### src/rtl/sr_pkg.sv
// Shared types for the SR command sequencer.
//   state_t : sequencer FSM state (IDLE -> DRIVE -> GAP -> IDLE)
//   cmd_t   : command kind carried through arbitration and the pending slot
//   arbitrate() : picks the surviving command when set/clear events coincide
package sr_pkg;

  typedef enum logic [1:0] {
    IDLE  = 2'd0,
    DRIVE = 2'd1,
    GAP   = 2'd2
  } state_t;

  typedef enum logic {
    CMD_SET = 1'b0,
    CMD_CLR = 1'b1
  } cmd_t;

  // Only meaningful when at least one event is present; with a single event
  // that event's command is returned, with both the priority input decides.
  function automatic cmd_t arbitrate(input logic set_evt,
                                     input logic clr_evt,
                                     input logic set_wins);
    cmd_t c;
    if (set_evt && clr_evt) begin
      c = set_wins ? CMD_SET : CMD_CLR;
    end else if (set_evt) begin
      c = CMD_SET;
    end else begin
      c = CMD_CLR;
    end
    return c;
  endfunction

endpackage

### src/rtl/sr_cmd_sequencer_if.sv
// Signal bundle between the request source / SR stage and the sequencer.
//   set_in, clr_in : raw asynchronous requests (driven by master)
//   s, r           : registered drives to the SR stage
//   busy           : sequencer not idle
//   shadow_q       : value the SR stage is expected to hold
//   conflict       : one-cycle flag, set and clear events coincided
//   overrun        : one-cycle flag, pending slot overwritten
//   conflict_cnt   : saturating conflict counter
interface sr_cmd_sequencer_if #(
  parameter int CNT_W = 8
) ();

  logic             set_in;
  logic             clr_in;
  logic             s;
  logic             r;
  logic             busy;
  logic             shadow_q;
  logic             conflict;
  logic             overrun;
  logic [CNT_W-1:0] conflict_cnt;

  modport master (
    output set_in, clr_in,
    input  s, r, busy, shadow_q, conflict, overrun, conflict_cnt
  );

  modport slave (
    input  set_in, clr_in,
    output s, r, busy, shadow_q, conflict, overrun, conflict_cnt
  );

endinterface

### src/rtl/sr_debounce.sv
// Input conditioning for one raw request line.
//   clk, rst_n : clock, asynchronous active-low reset
//   din        : raw asynchronous request
//   rise       : one-cycle registered pulse on a rising edge of the
//                debounced level
// The debounced level flips only after the synchronised input has disagreed
// with it for DEBOUNCE_CYCLES consecutive cycles; any agreeing cycle restarts
// the count.
module sr_debounce #(
  parameter int SYNC_STAGES     = 2,
  parameter int DEBOUNCE_CYCLES = 4
) (
  input  logic clk,
  input  logic rst_n,
  input  logic din,
  output logic rise
);

  localparam int DB_W = (DEBOUNCE_CYCLES > 1) ? $clog2(DEBOUNCE_CYCLES) : 1;
  localparam logic [DB_W-1:0] DB_LAST = DB_W'(DEBOUNCE_CYCLES - 1);

  logic [SYNC_STAGES-1:0] sync_q, sync_d;
  logic [DB_W-1:0]        cnt_q, cnt_d;
  logic                   db_q, db_d;
  logic                   db_dly_q;
  logic                   rise_q, rise_d;
  logic                   synced;

  assign sync_d[0] = din;
  for (genvar gi = 1; gi < SYNC_STAGES; gi++) begin : g_sync
    assign sync_d[gi] = sync_q[gi-1];
  end

  assign synced = sync_q[SYNC_STAGES-1];

  always_comb begin
    db_d  = db_q;
    cnt_d = '0;
    if (synced != db_q) begin
      if (cnt_q == DB_LAST) begin
        db_d = ~db_q;
      end else begin
        cnt_d = cnt_q + DB_W'(1);
      end
    end
    // Registered edge detect: the event appears the cycle after the level flips.
    rise_d = db_q & ~db_dly_q;
  end

  always_ff @(posedge clk or negedge rst_n) begin
    if (!rst_n) begin
      sync_q   <= '0;
      cnt_q    <= '0;
      db_q     <= 1'b0;
      db_dly_q <= 1'b0;
      rise_q   <= 1'b0;
    end else begin
      sync_q   <= sync_d;
      cnt_q    <= cnt_d;
      db_q     <= db_d;
      db_dly_q <= db_q;
      rise_q   <= rise_d;
    end
  end

  assign rise = rise_q;

endmodule

### src/rtl/sr_cmd_sequencer.sv
// Upstream driver for an SR flip-flop stage.
//   clk, rst_n : clock, asynchronous active-low reset
//   bus        : slave side of sr_cmd_sequencer_if (raw requests in; s/r
//                drives, busy, shadow, conflict/overrun flags and the
//                saturating conflict counter out)
// Raw set/clear requests are synchronised and debounced, their rising edges
// become events, simultaneous events are arbitrated, and the winner is issued
// as a PULSE_CYCLES-wide pulse on s or r followed by GAP_CYCLES of quiet.
// One pending slot absorbs an event arriving while a command is in flight.
module sr_cmd_sequencer
  import sr_pkg::*;
#(
  parameter int SYNC_STAGES     = 2,
  parameter int DEBOUNCE_CYCLES = 4,
  parameter int PULSE_CYCLES    = 1,
  parameter int GAP_CYCLES      = 1,
  parameter int SET_PRIORITY    = 1,
  parameter int CNT_W           = 8
) (
  input  logic                clk,
  input  logic                rst_n,
  sr_cmd_sequencer_if.slave   bus
);

  localparam int PH_MAX = (PULSE_CYCLES > GAP_CYCLES) ? PULSE_CYCLES : GAP_CYCLES;
  localparam int PH_W   = (PH_MAX > 1) ? $clog2(PH_MAX) : 1;
  localparam logic [PH_W-1:0] PULSE_LAST = PH_W'(PULSE_CYCLES - 1);
  localparam logic [PH_W-1:0] GAP_LAST   = PH_W'(GAP_CYCLES - 1);
  localparam logic            SET_WINS   = (SET_PRIORITY != 0);

  // Index 0 carries the set request, index 1 the clear request.
  logic [1:0] raw_in;
  logic [1:0] evt;
  logic       set_evt, clr_evt, any_evt;
  cmd_t       win_cmd;

  assign raw_in = {bus.clr_in, bus.set_in};

  for (genvar gi = 0; gi < 2; gi++) begin : g_db
    sr_debounce #(
      .SYNC_STAGES     (SYNC_STAGES),
      .DEBOUNCE_CYCLES (DEBOUNCE_CYCLES)
    ) u_db (
      .clk   (clk),
      .rst_n (rst_n),
      .din   (raw_in[gi]),
      .rise  (evt[gi])
    );
  end

  assign set_evt = evt[0];
  assign clr_evt = evt[1];
  assign any_evt = set_evt | clr_evt;
  assign win_cmd = arbitrate(set_evt, clr_evt, SET_WINS);

  state_t           state_q, state_d;
  logic [PH_W-1:0]  ph_cnt_q, ph_cnt_d;
  cmd_t             cmd_q, cmd_d;
  logic             s_q, s_d;
  logic             r_q, r_d;
  logic             shadow_q, shadow_d;
  logic             pend_valid_q, pend_valid_d;
  cmd_t             pend_cmd_q, pend_cmd_d;
  logic             conflict_q, conflict_d;
  logic             overrun_q, overrun_d;
  logic [CNT_W-1:0] conflict_cnt_q, conflict_cnt_d;
  logic             launch;
  cmd_t             launch_cmd;

  always_comb begin
    state_d        = state_q;
    ph_cnt_d       = ph_cnt_q;
    cmd_d          = cmd_q;
    shadow_d       = shadow_q;
    pend_valid_d   = pend_valid_q;
    pend_cmd_d     = pend_cmd_q;
    s_d            = 1'b0;
    r_d            = 1'b0;
    overrun_d      = 1'b0;
    launch         = 1'b0;
    launch_cmd     = CMD_SET;
    conflict_d     = set_evt & clr_evt;
    conflict_cnt_d = conflict_cnt_q;
    if (conflict_d && (conflict_cnt_q != '1)) begin
      conflict_cnt_d = conflict_cnt_q + CNT_W'(1);
    end

    unique case (state_q)
      IDLE: begin
        if (pend_valid_q) begin
          // The older pending command goes first; a same-cycle event takes
          // the freed slot without counting as an overrun.
          launch     = 1'b1;
          launch_cmd = pend_cmd_q;
          pend_valid_d = any_evt;
          if (any_evt) begin
            pend_cmd_d = win_cmd;
          end
        end else if (any_evt) begin
          launch     = 1'b1;
          launch_cmd = win_cmd;
        end
      end
      DRIVE: begin
        if (ph_cnt_q == PULSE_LAST) begin
          state_d  = GAP;
          ph_cnt_d = '0;
        end else begin
          ph_cnt_d = ph_cnt_q + PH_W'(1);
          s_d      = (cmd_q == CMD_SET);
          r_d      = (cmd_q == CMD_CLR);
        end
      end
      GAP: begin
        if (ph_cnt_q == GAP_LAST) begin
          state_d  = IDLE;
          ph_cnt_d = '0;
        end else begin
          ph_cnt_d = ph_cnt_q + PH_W'(1);
        end
      end
      default: begin
        state_d  = IDLE;
        ph_cnt_d = '0;
      end
    endcase

    // While a command is in flight the winner is parked; latest event wins.
    if ((state_q != IDLE) && any_evt) begin
      pend_valid_d = 1'b1;
      pend_cmd_d   = win_cmd;
      overrun_d    = pend_valid_q;
    end

    if (launch) begin
      state_d  = DRIVE;
      ph_cnt_d = '0;
      cmd_d    = launch_cmd;
      s_d      = (launch_cmd == CMD_SET);
      r_d      = (launch_cmd == CMD_CLR);
      shadow_d = (launch_cmd == CMD_SET);
    end
  end

  always_ff @(posedge clk or negedge rst_n) begin
    if (!rst_n) begin
      state_q        <= IDLE;
      ph_cnt_q       <= '0;
      cmd_q          <= CMD_SET;
      s_q            <= 1'b0;
      r_q            <= 1'b0;
      shadow_q       <= 1'b0;
      pend_valid_q   <= 1'b0;
      pend_cmd_q     <= CMD_SET;
      conflict_q     <= 1'b0;
      overrun_q      <= 1'b0;
      conflict_cnt_q <= '0;
    end else begin
      state_q        <= state_d;
      ph_cnt_q       <= ph_cnt_d;
      cmd_q          <= cmd_d;
      s_q            <= s_d;
      r_q            <= r_d;
      shadow_q       <= shadow_d;
      pend_valid_q   <= pend_valid_d;
      pend_cmd_q     <= pend_cmd_d;
      conflict_q     <= conflict_d;
      overrun_q      <= overrun_d;
      conflict_cnt_q <= conflict_cnt_d;
    end
  end

  assign bus.s            = s_q;
  assign bus.r            = r_q;
  assign bus.busy         = (state_q != IDLE);
  assign bus.shadow_q     = shadow_q;
  assign bus.conflict     = conflict_q;
  assign bus.overrun      = overrun_q;
  assign bus.conflict_cnt = conflict_cnt_q;

endmodule
### src/flat_wrapper.sv
// flat-port wrapper written by rule: the top's interface ports become plain ports
module sr_cmd_sequencer_flat import sr_pkg::*;
#(
  parameter int SYNC_STAGES     = 2,
  parameter int DEBOUNCE_CYCLES = 4,
  parameter int PULSE_CYCLES    = 1,
  parameter int GAP_CYCLES      = 1,
  parameter int SET_PRIORITY    = 1,
  parameter int CNT_W           = 8
)
  (clk, rst_n, bus_set_in, bus_clr_in, bus_s, bus_r, bus_busy, bus_shadow_q, bus_conflict, bus_overrun, bus_conflict_cnt);
  sr_cmd_sequencer_if #(.CNT_W(CNT_W)) bus_i ();
  input  logic clk;
  input  logic rst_n;
  input wire logic [$bits(bus_i.set_in)-1:0] bus_set_in;
  input wire logic [$bits(bus_i.clr_in)-1:0] bus_clr_in;
  output wire logic [$bits(bus_i.s)-1:0] bus_s;
  output wire logic [$bits(bus_i.r)-1:0] bus_r;
  output wire logic [$bits(bus_i.busy)-1:0] bus_busy;
  output wire logic [$bits(bus_i.shadow_q)-1:0] bus_shadow_q;
  output wire logic [$bits(bus_i.conflict)-1:0] bus_conflict;
  output wire logic [$bits(bus_i.overrun)-1:0] bus_overrun;
  output wire logic [$bits(bus_i.conflict_cnt)-1:0] bus_conflict_cnt;
  assign bus_i.set_in = bus_set_in;
  assign bus_i.clr_in = bus_clr_in;
  assign bus_s = bus_i.s;
  assign bus_r = bus_i.r;
  assign bus_busy = bus_i.busy;
  assign bus_shadow_q = bus_i.shadow_q;
  assign bus_conflict = bus_i.conflict;
  assign bus_overrun = bus_i.overrun;
  assign bus_conflict_cnt = bus_i.conflict_cnt;
  sr_cmd_sequencer #(.SYNC_STAGES(SYNC_STAGES), .DEBOUNCE_CYCLES(DEBOUNCE_CYCLES), .PULSE_CYCLES(PULSE_CYCLES), .GAP_CYCLES(GAP_CYCLES), .SET_PRIORITY(SET_PRIORITY), .CNT_W(CNT_W)) u_core (.clk(clk), .rst_n(rst_n), .bus(bus_i));
endmodule
### config.mk
export PLATFORM = asap7
export DESIGN_NAME = sr_cmd_sequencer_flat
export DESIGN_NICKNAME = d
export VERILOG_FILES = /design/src/rtl/sr_pkg.sv /design/src/rtl/sr_cmd_sequencer_if.sv /design/src/rtl/sr_debounce.sv /design/src/rtl/sr_cmd_sequencer.sv /design/src/flat_wrapper.sv
export SDC_FILE = /design/constraint.sdc
export NUM_CORES = 1
export LEC_CHECK = 0
export BUFFER_PORTS_ARGS = -buffer_cell BUFx2_ASAP7_75t_R
export CELL_PAD_IN_SITES_DETAIL_PLACEMENT = 0
export CELL_PAD_IN_SITES_GLOBAL_PLACEMENT = 1
export CORE_UTILIZATION = 35
export CORNER = WC
export CTS_CLUSTER_DIAMETER = 20
export DETAILED_ROUTE_END_ITERATION = 10
export GPL_TIMING_DRIVEN = 0
export PLACE_DENSITY_LB_ADDON = 0.1
export SETUP_SLACK_MARGIN = 5.0
export SYNTH_ARGS = -nofsm -noshare
export SYNTH_HDL_FRONTEND = slang
export SYNTH_SLANG_ARGS = --single-unit
### constraint.sdc
# times in ps, capacitances in fF
create_clock -name clk -period 476 [get_ports clk]
set_clock_uncertainty 15 [all_clocks]
set_input_delay 23.8 -clock clk [delete_from_list [all_inputs] [get_ports clk]]
set_output_delay 23.8 -clock clk [all_outputs]
set_load 1 [all_outputs]
==> insert_results.sql, run 1 <==
INSERT INTO impl_metrics (metric_group, metric, value, unit) VALUES
('place', 'gpl_congestion', '0.532', ''),
('logic_synthesis', 'synthesis.area', '19.3', 'µm²'),
('sta', 'worstMarginPinSlew', '201', 'ps'),
('routing', 'drc', '0', ''),
('power_and_ir_drop', 'power_frac_seq', '44.3', '%'),
('logic_synthesis', 'post_synthesis_register_bit_count', '31', ''),
('cts', 'cts_tree', 'built', ''),
('grt', 'globalRouteTotalUtil', '4.55', '%'),
('routing', 'm3RoutedLength', '150', 'µm'),
('power_and_ir_drop', 'power_report.internal_total', '0.000152', 'W'),
('sta', 'max_freq', '2790', 'MHz'),
('power_and_ir_drop', 'pwr-share-comb', '38.3', '%'),
('floorplanning', 'initial_utilization', '36.0', '%'),
('sta', 'finalWorstSetupSlack', '118', 'ps'),
('final_layout', 'most-common-layout-cells', 'BUFx2_ASAP7_75t_R (31), DFFASRHQNx1_ASAP7_75t_R (31), TIEHIx1_ASAP7_75t_R (31)', ''),
('sta', 'finalSetupTns', '0', 'ps'),
('cts', 'numCtsBuffers', '5', ''),
('logic_synthesis', 'yosysWarnings', '1', ''),
('place', 'dp.final_hpwl', '202', 'µm'),
('power_and_ir_drop', 'power.share.clock', '17.5', '%'),
('logic_synthesis', 'synth-async-reset-ratio', '100', '%'),
('sta', 'post-route-min-period', '358', 'ps'),
('cts', 'clk-insertion-delay-late', '73', 'ps'),
('cts', 'cts_setup_buffers', '0', ''),
('run_status', 'run_status', 'completed', ''),
('sta', 'finish_stage_setup_viols', '0', ''),
('grt', 'grt_pass1_wl', '507', 'µm'),
('critical_path', 'crit_path_end_kind', 'flip-flop', ''),
('routing', 'detailedRoute.firstIterationViolations', '15', ''),
('worst_hold_path', 'hold_path_depth', '4', ''),
('sta', 'maxSlewHeadroom', '37.1', '%'),
('place', 'place.port_buffers', '17', ''),
('routing', 'vias_per_cell', '5.15', ''),
('critical_path', 'r2r-end', 'u_core.bus.conflict_cnt[7]$_DFFE_PN0P_', ''),
('final_layout', 'layout-area-overhead-vs-synth', '28.3', '%'),
('cts', 'ctsRootBufferMaster', 'BUFx2_ASAP7_75t_R', ''),
('critical_path', 'worst_setup_path_start_kind', 'flip-flop', ''),
('worst_hold_path', 'hold_critical_path_endpoint', 'u_core.g_db[1].u_db.sync_q[0]$_DFF_PN0_', ''),
('critical_path', 'critical_path_required', '504', 'ps'),
('power_and_ir_drop', 'p_leak', '211', 'nW'),
('cts', 'cts_num_sinks', '31', ''),
('final_layout', 'final.fill_count', '301', ''),
('sta', 'min_period_over_period', '75.3', '%'),
('final_layout', 'num_antenna_cells', '0', ''),
('sta', 'grt_setup_unrepaired', 'no', ''),
('final_layout', 'post_route_insts_no_fill', '231', ''),
('final_layout', 'finalNetCount', '181', ''),
('final_layout', 'post_route_cells_drive_above_1_share', '33.3', '%'),
('sta', 'final_max_slew_viol_count', '0', ''),
('cts', 'cts_max_path_buffers', '2', ''),
('critical_path', 'criticalPathCategory', 'flip-flop to flip-flop', ''),
('worst_hold_path', 'worst_hold_path_type', 'input pin to flip-flop', ''),
('power_and_ir_drop', 'switching_power', '0.0000756', 'W'),
('floorplanning', 'design.die.area', '88.7', 'µm²'),
('floorplanning', 'placement_row_count', '27', ''),
('grt', 'grt_start_max_net_pins', '32', ''),
('logic_synthesis', 'yosys_most_used_dff', 'DFFASRHQNx1_ASAP7_75t_R', ''),
('final_layout', 'seqCellArea', '11.8', 'µm²'),
('place', 'placedCellCount', '216', ''),
('cts', 'worst_setup_hold_path_clk_slew', '43', 'ps'),
('grt', 'first_global_vias', '1153', ''),
('critical_path', 'reg2reg_setup_slack', '118', 'ps'),
('final_layout', 'total_area_of_multi_input_combinational_cells', '6.20', 'µm²'),
('critical_path', 'worst_r2r_startpoint', 'u_core.bus.conflict_cnt[0]$_DFFE_PN0P_', ''),
('floorplanning', 'design.core.area', '53.5', 'µm²'),
('floorplanning', 'floorplan.die.width', '9.42', 'µm'),
('critical_path', 'worst_ep_arrival_time', '386', 'ps'),
('critical_path', 'reg2regPathDepth', '3', ''),
('cts', 'cts_max_level', '2', ''),
('logic_synthesis', 'synth_area_per_cell', '0.168', 'µm²'),
('routing', 'wl_m4', '21', 'µm');
-- repair_timing --
item	4_1_cts	5_1_grt
gates resized for setup	0	0
endpoints found under the hold margin	33	0
hold buffers	8	0
-- power groups by stage --
stage	clock network, W	logic [W]	registers, W
3_5_place_dp	0	0.0000871	0.000102
3_3_place_gp	0	0.0000864	0.000102
5_1_grt	0.0000427	0.0000926	0.000103
2_1_floorplan	0	0.0000711	0.0000998
6_report	0.0000398	0.0000872	0.000101
4_1_cts	0.0000413	0.0000883	0.000101
-- per-layer routing --
metal / track usage (%) / vias up / share of wire [%]
M7: 0 / - / 0
M6: 0 / 0 / 0
M5: 2.00 / 0 / 3.8
M4: 2.19 / 14 / 7.3
M3: 9.06 / 42 / 52
M2: 9.01 / 678 / 37
M1: - / 455 / -
-- state kept, by name, summed over array words and instances, names as in the netlist --
| signal | cells |
|---|---|
| u_core.g_db.u_db.sync_q | 4 |
| u_core.pend_valid_q | 1 |
| u_core.bus.s | 1 |
| u_core.g_db.u_db.db_q | 2 |
| u_core.bus.r | 1 |
| u_core.state_q | 2 |
| u_core.bus.conflict | 1 |
| u_core.bus.shadow_q | 1 |
| u_core.g_db.u_db.cnt_q | 4 |
| u_core.g_db.u_db.rise | 2 |
| u_core.pend_cmd_q | 1 |
| u_core.bus.conflict_cnt | 8 |
| u_core.bus.overrun | 1 |
| u_core.g_db.u_db.db_dly_q | 2 |
-- worst max-delay path, cell delays in order (launching register included) --
cell                     delay (ps)
DFFASRHQNx1_ASAP7_75t_R         130
OR4x1_ASAP7_75t_R                92
OR3x1_ASAP7_75t_R                67
OAI21x1_ASAP7_75t_R              25
-- how the worst max path moves through the flow --
stage                                                start                                      to  cells after the start
finish              u_core.bus.conflict_cnt[0]$_DFFE_PN0P_  u_core.bus.conflict_cnt[7]$_DFFE_PN0P_                      3
global route        u_core.bus.conflict_cnt[0]$_DFFE_PN0P_  u_core.bus.conflict_cnt[7]$_DFFE_PN0P_                      3
CTS                 u_core.bus.conflict_cnt[0]$_DFFE_PN0P_  u_core.bus.conflict_cnt[7]$_DFFE_PN0P_                      3
detailed placement  u_core.bus.conflict_cnt[0]$_DFFE_PN0P_  u_core.bus.conflict_cnt[7]$_DFFE_PN0P_                      3
global placement    u_core.bus.conflict_cnt[0]$_DFFE_PN0P_  u_core.bus.conflict_cnt[7]$_DFFE_PN0P_                      3
floorplan           u_core.bus.conflict_cnt[0]$_DFFE_PN0P_  u_core.bus.conflict_cnt[0]$_DFFE_PN0P_                      3
-- per-stage QoR --
step	util (%)	cell area (µm²)	total power [W]
2_1_floorplan	-	20.6	0.000171
4_1_cts	46.2	24.7	0.000230
3_3_place_gp	43.7	23.4	0.000188
5_1_grt	46.2	24.7	0.000238
6_report	46.2	24.7	0.000228
3_5_place_dp	43.7	23.4	0.000190
-- area by class of cell --
| cell class | count | area share [%] |
|---|---|---|
| Timing Repair Buffer | 25 | 7.37 |
| Multi-Input combinational cell | 57 | 25.1 |
| Inverter | 23 | 4.07 |
| Tie cell | 31 | 5.48 |
| Tap cell | 54 | 6.37 |
| Buffer | 3 | 1.12 |
| Sequential cell | 31 | 47.5 |
| Clock buffer | 7 | 3.01 |
-- synthesized netlist by cell type, types with 2 or more instances --
library cell | instances | area (µm²)
DFFASRHQNx1_ASAP7_75t_R | 31 | 11.8
INVx1_ASAP7_75t_R | 23 | 1.01
AND2x2_ASAP7_75t_R | 9 | 0.787
NOR2x1_ASAP7_75t_R | 8 | 0.700
OA21x2_ASAP7_75t_R | 6 | 0.612
OR4x1_ASAP7_75t_R | 4 | 0.408
XOR2x2_ASAP7_75t_R | 4 | 0.642
AOI21x1_ASAP7_75t_R | 3 | 0.350
NAND2x1_ASAP7_75t_R | 3 | 0.262
OR3x1_ASAP7_75t_R | 3 | 0.262
AND3x1_ASAP7_75t_R | 2 | 0.175
AO221x1_ASAP7_75t_R | 2 | 0.292
OAI21x1_ASAP7_75t_R | 2 | 0.233
-- cell families after synthesis --
family | synth area share (%)
adder cells (fa/ha/maj) | 0.681
buffers and inverters | 6.66
flip-flops | 61.0
other | 0.227
AND/OR/NAND/NOR | 15.5
AO/OA/AOI/OAI | 10.9
XOR/XNOR | 5.07
Note: power is estimated with default switching activity, not from simulation.
==> inputs of run 2 (changes only) <==
==> constraint.sdc (replaced) <==
# times in ps, capacitances in fF
create_clock -name clk -period 350 [get_ports clk]
set_clock_uncertainty 15 [all_clocks]
set_input_delay 17.5 -clock clk [delete_from_list [all_inputs] [get_ports clk]]
set_output_delay 17.5 -clock clk [all_outputs]
set_load 1 [all_outputs]
==> insert_results.sql, run 2 (synthesized netlist as in run 1, its figures left out) <==
INSERT INTO impl_metrics (metric_group, metric, value, unit) VALUES
('worst_hold_path', 'worst_hold_path_type', 'input pin to async pin', ''),
('place', 'dp.final_hpwl', '202', 'µm'),
('cts', 'ctsRootBufferMaster', 'BUFx2_ASAP7_75t_R', ''),
('grt', 'globalRouteTotalUtil', '4.61', '%'),
('floorplanning', 'design.core.area', '53.5', 'µm²'),
('cts', 'cts_max_path_buffers', '2', ''),
('final_layout', 'post_route_insts_no_fill', '243', ''),
('routing', 'wl_per_instance', '1.23', 'µm'),
('routing', 'wl_m4', '19', 'µm'),
('place', 'gpl_congestion', '0.532', ''),
('final_layout', 'finalNetCount', '193', ''),
('cts', 'cts_num_sinks', '31', ''),
('routing', 'wirelength_m2', '112', 'µm'),
('critical_path', 'crit_path_end_kind', 'flip-flop', ''),
('sta', 'maxSlewHeadroom', '37.0', '%'),
('floorplanning', 'placement_row_count', '27', ''),
('power_and_ir_drop', 'power_report.internal_total', '0.000214', 'W'),
('sta', 'max_freq', '2960', 'MHz'),
('final_layout', 'layout-area-overhead-vs-synth', '34.0', '%'),
('critical_path', 'criticalPathCategory', 'flip-flop to flip-flop', ''),
('cts', 'numCtsBuffers', '5', ''),
('power_and_ir_drop', 'design_power_total', '0.000319', 'W'),
('routing', 'detail_route.wirelength', '299', 'µm'),
('cts', 'cts_tree', 'built', ''),
('critical_path', 'critical_path_required', '380', 'ps'),
('critical_path', 'worst_r2r_startpoint', 'u_core.g_db[1].u_db.rise$_DFF_PN0_', ''),
('critical_path', 'reg2reg_setup_slack', '12', 'ps'),
('power_and_ir_drop', 'cellPowerDensity', '12400', 'nW/µm²'),
('cts', 'cts_max_level', '2', ''),
('routing', 'first_pass_detailed_route_iteration_total', '2', ''),
('final_layout', 'most-common-layout-cells', 'BUFx2_ASAP7_75t_R (40), DFFASRHQNx1_ASAP7_75t_R (31), TIEHIx1_ASAP7_75t_R (31)', ''),
('grt', 'grt_start_max_net_pins', '32', ''),
('routing', 'vias_per_cell', '5.09', ''),
('run_status', 'run_status', 'completed', ''),
('critical_path', 'worst_ep_arrival_time', '368', 'ps'),
('power_and_ir_drop', 'power.share.clock', '16.9', '%'),
('grt', 'grt_pass1_wl', '515', 'µm'),
('sta', 'final_max_slew_viol_count', '0', ''),
('final_layout', 'largest_reg_flops', '8', ''),
('power_and_ir_drop', 'pwr-share-comb', '41.0', '%'),
('floorplanning', 'design.die.area', '88.7', 'µm²'),
('routing', 'route.antenna.remaining_nets', '0', ''),
('critical_path', 'r2r-end', 'u_core.bus.conflict_cnt[3]$_DFFE_PN0P_', ''),
('routing', 'm3RoutedLength', '156', 'µm'),
('grt', 'first_global_vias', '1163', ''),
('final_layout', 'num_antenna_cells', '0', ''),
('sta', 'grt_setup_unrepaired', 'yes', ''),
('floorplanning', 'initial_utilization', '36.0', '%'),
('critical_path', 'worst_setup_path_start_kind', 'flip-flop', ''),
('sta', 'finish_stage_setup_viols', '0', ''),
('run', 'drv.max_cap_violation_count', '0', ''),
('power_and_ir_drop', 'power_frac_seq', '42.0', '%'),
('routing', 'drc', '0', ''),
('power_and_ir_drop', 'switching_power', '0.000105', 'W'),
('cts', 'worst_setup_hold_path_clk_slew', '43', 'ps'),
('sta', 'worstMarginPinSlew', '202', 'ps'),
('routing', 'detailedRoute.firstIterationViolations', '11', ''),
('floorplanning', 'die_h', '9.42', 'µm'),
('final_layout', 'post_route_cells_drive_above_1_share', '38.1', '%'),
('sta', 'timing_hold_violations_final', '0', ''),
('floorplanning', 'ioPinCount', '18', ''),
('power_and_ir_drop', 'netSwitchingFraction', '33.0', '%'),
('sta', 'min_period_over_period', '96.4', '%'),
('place', 'placedCellCount', '216', ''),
('cts', 'clk-insertion-delay-late', '73', 'ps'),
('routing', 'detailroute.via_count', '1236', ''),
('grt', 'overflow', '0', ''),
('critical_path', 'reg2regPathDepth', '4', ''),
('final_layout', 'commonest_non_fill_non_tap_cell_in_the_layout', 'BUFx2_ASAP7_75t_R', ''),
('power_and_ir_drop', 'p_leak', '228', 'nW'),
('critical_path', 'crit_fanout', '10', ''),
('sta', 'post-route-min-period', '338', 'ps'),
('place', 'place.port_buffers', '17', ''),
('floorplanning', 'floorplan.die.width', '9.42', 'µm'),
('final_layout', 'final.fill_count', '300', ''),
('power_and_ir_drop', 'max-vdd-ir-drop', '2.08', 'mV');
[run 2: cell count changes in the layout (fill, tap and decap cells not counted)]
cell / change
AND5x2_ASAP7_75t_R: +1
BUFx3_ASAP7_75t_R: +3
BUFx2_ASAP7_75t_R: +9
AND5x1_ASAP7_75t_R: -1
[run 2: power groups by stage]
| stage | combinational (W) | clock, W | sequential (W) |
|---|---|---|---|
| after global placement | 0.000117 | 0 | 0.000139 |
| final | 0.000131 | 0.0000541 | 0.000134 |
| after CTS | 0.000129 | 0.0000562 | 0.000135 |
| after global routing | 0.000139 | 0.0000581 | 0.000136 |
| after floorplan | 0.0000966 | 0 | 0.000136 |
| after detailed placement | 0.000118 | 0 | 0.000139 |
[run 2: repair_timing]
action | 4_1_cts | 5_1_grt
endpoints found under the setup margin | 3 | 3
gates resized for setup | 0 | 1
setup buffers | 8 | 2
hold buffers | 10 | 0
endpoints found under the hold margin | 33 | 0
pin swaps | 1 | 3
[run 2: metal layers]
metal,GRT usage [%],up-vias,part of all wire [%]
M1,-,479,-
M2,9.10,704,37
M3,9.31,39,52
M4,2.14,14,6.4
M5,2.00,0,3.3
M6,0,0,0
M7,0,-,0
[run 2: critical path, cell delays in order, from the launching register on]
cell	delay, ps
DFFASRHQNx1_ASAP7_75t_R	97
BUFx4f_ASAP7_75t_R	46
OR5x2_ASAP7_75t_R	94
NAND2x1_ASAP7_75t_R	20
OA21x2_ASAP7_75t_R	36
[run 2: layout make-up]
type / count / area [µm²] / area share [%]
Buffer: 3 / 0.277 / 1.07
Timing Repair Buffer: 37 / 2.74 / 10.6
Multi-Input combinational cell: 57 / 6.37 / 24.7
Tie cell: 31 / 1.36 / 5.25
Sequential cell: 31 / 11.8 / 45.5
Tap cell: 54 / 1.57 / 6.10
Clock buffer: 7 / 0.744 / 2.88
Inverter: 23 / 1.01 / 3.90
[run 2: worst max path at each step]
| stage | startpoint | endpoint | depth (start not counted) |
|---|---|---|---|
| after global placement | u_core.bus.conflict_cnt[0]$_DFFE_PN0P_ | u_core.bus.conflict_cnt[7]$_DFFE_PN0P_ | 3 |
| after global routing | u_core.state_q[0]$_DFFE_PN0P_ | bus_busy | 3 |
| after CTS | u_core.state_q[0]$_DFFE_PN0P_ | bus_busy | 3 |
| after floorplan | u_core.bus.conflict_cnt[0]$_DFFE_PN0P_ | u_core.bus.conflict_cnt[0]$_DFFE_PN0P_ | 3 |
| final | u_core.g_db[1].u_db.rise$_DFF_PN0_ | u_core.bus.conflict_cnt[3]$_DFFE_PN0P_ | 4 |
| after detailed placement | u_core.bus.conflict_cnt[0]$_DFFE_PN0P_ | u_core.bus.conflict_cnt[7]$_DFFE_PN0P_ | 3 |
[run 2: through the flow]
step	hold slack (ps)	setup TNS, ps	util, %	area, µm²	worst slack, ps
after floorplan	-25.7	0	-	20.6	13.8
final	7.83	0	48.2	25.8	12.4
after detailed placement	9.38	-4.42	43.7	23.4	-2.54
after CTS	7.46	0	47.6	25.5	6.27
after global placement	9.39	-1.53	43.7	23.4	-1.53
after global routing	9.05	0	48.2	25.8	1.70
==> inputs of run 3 (changes only) <==
--- a/config.mk
+++ b/config.mk
@@ -8,9 +8,10 @@
 export BUFFER_PORTS_ARGS = -buffer_cell BUFx2_ASAP7_75t_R
 export CELL_PAD_IN_SITES_DETAIL_PLACEMENT = 0
 export CELL_PAD_IN_SITES_GLOBAL_PLACEMENT = 1
-export CORE_UTILIZATION = 35
+export CORE_UTILIZATION = 47
 export CORNER = WC
 export CTS_CLUSTER_DIAMETER = 20
+export CTS_CLUSTER_SIZE = 40
 export DETAILED_ROUTE_END_ITERATION = 10
 export GPL_TIMING_DRIVEN = 0
 export PLACE_DENSITY_LB_ADDON = 0.1
==> insert_results.sql, run 3 (synthesized netlist as in run 1, its figures left out) <==
INSERT INTO impl_metrics (metric_group, metric, value, unit) VALUES
('grt', 'globalRouteTotalUtil', '5.33', '%'),
('routing', 'drc', '0', ''),
('grt', 'grt_start_max_net_pins', '32', ''),
('final_layout', 'total_area_of_multi_input_combinational_cells', '6.37', 'µm²'),
('critical_path', 'critical_path.cell_chain', 'OR4x1 -> BUFx3 -> OR4x1 -> OA21x2', ''),
('cts', 'cts_tree', 'built', ''),
('final_layout', 'layout-area-overhead-vs-synth', '33.1', '%'),
('routing', 'detail_route.wirelength', '276', 'µm'),
('final_layout', 'commonest_non_fill_non_tap_cell_in_the_layout', 'BUFx2_ASAP7_75t_R', ''),
('critical_path', 'max_stage_delay', '117', 'ps'),
('critical_path', 'timing.critical_path.slowest_stage_cell', 'DFFASRHQNx1_ASAP7_75t_R', ''),
('power_and_ir_drop', 'max-vdd-ir-drop', '4.34', 'mV'),
('power_and_ir_drop', 'power_frac_seq', '41.7', '%'),
('grt', 'groute.layer.m4.usage', '2.40', '%'),
('final_layout', 'finalNetCount', '193', ''),
('final_layout', 'num_antenna_cells', '0', ''),
('sta', 'post-route-min-period', '343', 'ps'),
('place', 'place.port_buffers', '17', ''),
('cts', 'clk-insertion-delay-late', '72', 'ps'),
('critical_path', 'critical_path.most_common_cell', 'OR4x1_ASAP7_75t_R', ''),
('power_and_ir_drop', 'netSwitchingFraction', '32.9', '%'),
('critical_path', 'reg2regPathDepth', '4', ''),
('grt', 'first_global_vias', '1068', ''),
('sta', 'timing_hold_violations_final', '0', ''),
('cts', 'ctsRootBufferMaster', 'BUFx2_ASAP7_75t_R', ''),
('sta', 'min_period_over_period', '97.9', '%'),
('place', 'preCtsSetupSlack', '-1.32', 'ps'),
('grt', 'm3_usage_grt', '10.3', '%'),
('critical_path', 'critical_path_required', '402', 'ps'),
('critical_path', 'crit_fanout', '4', ''),
('sta', 'worstMarginPinSlew', '202', 'ps'),
('cts', 'cts_num_sinks', '31', ''),
('power_and_ir_drop', 'design_power_total', '0.000320', 'W'),
('sta', 'max_freq', '2920', 'MHz'),
('cts', 'cts_max_level', '2', ''),
('place', 'dp.final_hpwl', '188', 'µm'),
('power_and_ir_drop', 'pwr-share-comb', '41.5', '%'),
('final_layout', 'most-common-layout-cells', 'BUFx2_ASAP7_75t_R (41), DFFASRHQNx1_ASAP7_75t_R (31), TIEHIx1_ASAP7_75t_R (31)', ''),
('grt', 'overflow', '0', ''),
('critical_path', 'worst_setup_path_start_kind', 'flip-flop', ''),
('worst_hold_path', 'worst_hold_path_type', 'input pin to async pin', ''),
('place', 'gpl_congestion', '0.475', ''),
('floorplanning', 'design.core.area', '39.6', 'µm²'),
('floorplanning', 'die_h', '8.40', 'µm'),
('cts', 'worst_setup_hold_path_clk_slew', '42', 'ps'),
('grt', 'grt_pass1_wl', '458', 'µm'),
('routing', 'detailroute.via_count', '1220', ''),
('place', 'placedCellCount', '208', ''),
('grt', 'grtUsagem2', '10.7', '%'),
('grt', 'grt.busiest_layer', 'M2', ''),
('power_and_ir_drop', 'power_report.internal_total', '0.000215', 'W'),
('final_layout', 'post_route_insts_no_fill', '236', ''),
('final_layout', 'post_route_cells_drive_above_1_share', '38.9', '%'),
('final_layout', 'final_area', '25.6', 'µm²'),
('run', 'drv.max_cap_violation_count', '0', ''),
('floorplanning', 'floorplan.die.width', '8.40', 'µm'),
('cts', 'cts_max_path_buffers', '2', ''),
('power_and_ir_drop', 'power.share.clock', '16.8', '%'),
('floorplanning', 'ioPinCount', '18', ''),
('final_layout', 'seqCellArea', '11.8', 'µm²'),
('critical_path', 'crit_path_end_kind', 'flip-flop', ''),
('routing', 'detailedRoute.firstIterationViolations', '17', ''),
('power_and_ir_drop', 'switching_power', '0.000105', 'W'),
('routing', 'wl_per_instance', '1.17', 'µm'),
('cts', 'numCtsBuffers', '5', ''),
('power_and_ir_drop', 'p_leak', '228', 'nW'),
('floorplanning', 'placement_row_count', '23', ''),
('sta', 'grt_setup_unrepaired', 'no', ''),
('routing', 'first_pass_detailed_route_iteration_total', '2', ''),
('power_and_ir_drop', 'cellPowerDensity', '12500', 'nW/µm²'),
('sta', 'finalWorstSetupSlack', '7.41', 'ps'),
('sta', 'maxSlewHeadroom', '37.0', '%'),
('sta', 'fin_hold_ws', '1.75', 'ps'),
('critical_path', 'r2r-end', 'u_core.bus.conflict_cnt[6]$_DFFE_PN0P_', ''),
('critical_path', 'reg2reg_setup_slack', '7', 'ps'),
('place', 'place_area', '23.2', 'µm²'),
('floorplanning', 'design.die.area', '70.6', 'µm²'),
('final_layout', 'final.fill_count', '234', ''),
('run_status', 'run_status', 'completed', ''),
('sta', 'finish_stage_setup_viols', '0', ''),
('final_layout', 'largest_reg_flops', '8', ''),
('routing', 'route.antenna.remaining_nets', '0', ''),
('critical_path', 'criticalPathCategory', 'flip-flop to flip-flop', ''),
('floorplanning', 'initial_utilization', '48.7', '%'),
('routing', 'vias_per_cell', '5.17', ''),
('critical_path', 'worst_r2r_startpoint', 'u_core.bus.conflict_cnt[0]$_DFFE_PN0P_', ''),
('critical_path', 'worst_ep_arrival_time', '394', 'ps'),
('sta', 'final_max_slew_viol_count', '0', '');
## run 3: cell types whose count changed in the layout (fill, tap and decap cells not counted)
cell                before  now
INVx2_ASAP7_75t_R        0    1
INVx1_ASAP7_75t_R       23   22
BUFx10_ASAP7_75t_R       1    0
BUFx8_ASAP7_75t_R        1    2
BUFx2_ASAP7_75t_R       40   41
## run 3: layout make-up
class / count / share of cell area [%]
sequential: 31 / 45.8
multi-input combinational: 57 / 24.8
timing repair buffer: 37 / 10.7
tie: 31 / 5.29
tap: 46 / 5.23
inverter: 23 / 3.98
clock buffer: 8 / 3.07
buffer: 3 / 1.08
## run 3: layer usage
layer / part of all wire [%] / routed length [µm] / vias up
M3: 50 / 137 / 42
M1: - / - / 479
M4: 8.0 / 22 / 14
M6: 0 / 0 / 0
M7: 0 / 0 / -
M5: 4.3 / 12 / 0
M2: 37 / 103 / 685
## run 3: per-stage QoR
stage,util (%),TNS [ps]
floorplan,-,0
global placement,58.5,0
detailed placement,58.5,-1.39
CTS,63.4,0
global route,64.8,0
finish,64.8,0
## run 3: what timing repair did
| action | 4_1_cts | 5_1_grt |
|---|---|---|
| setup buffers | 5 | 5 |
| resized for setup | 0 | 2 |
| hold endpoints to repair | 33 | 0 |
| hold buffers | 10 | 0 |
| endpoints found under the setup margin | 3 | 4 |
| pin swaps | 0 | 4 |
## run 3: worst max-delay path by stage
stage / start / to / cells after the start
6_report: u_core.bus.conflict_cnt[0]$_DFFE_PN0P_ / u_core.bus.conflict_cnt[6]$_DFFE_PN0P_ / 4
5_1_grt: u_core.bus.conflict_cnt[4]$_DFFE_PN0P_ / u_core.bus.conflict_cnt[0]$_DFFE_PN0P_ / 3
4_1_cts: u_core.bus.conflict_cnt[0]$_DFFE_PN0P_ / u_core.bus.conflict_cnt[7]$_DFFE_PN0P_ / 3
3_5_place_dp: u_core.bus.conflict_cnt[0]$_DFFE_PN0P_ / u_core.bus.conflict_cnt[7]$_DFFE_PN0P_ / 3
3_3_place_gp: u_core.bus.conflict_cnt[0]$_DFFE_PN0P_ / u_core.bus.conflict_cnt[7]$_DFFE_PN0P_ / 3
2_1_floorplan: u_core.bus.conflict_cnt[0]$_DFFE_PN0P_ / u_core.bus.conflict_cnt[0]$_DFFE_PN0P_ / 3
## run 3: worst max-delay path, delay by kind of cell, from the launching register on
family / cells / cell delay (ps)
DFF: 1 / 117
and+or+nand+nor: 2 / 136
AOI/OAI and AO/OA: 1 / 29
buffers and inverters: 1 / 39
## run 3: power by group through the flow
stage                logic, W  clock network (W)  registers [W]
floorplan           0.0000966                  0       0.000136
global placement     0.000116                  0       0.000139
detailed placement   0.000118                  0       0.000139
CTS                  0.000128          0.0000550       0.000134
global route         0.000140          0.0000582       0.000135
finish               0.000133          0.0000539       0.000133
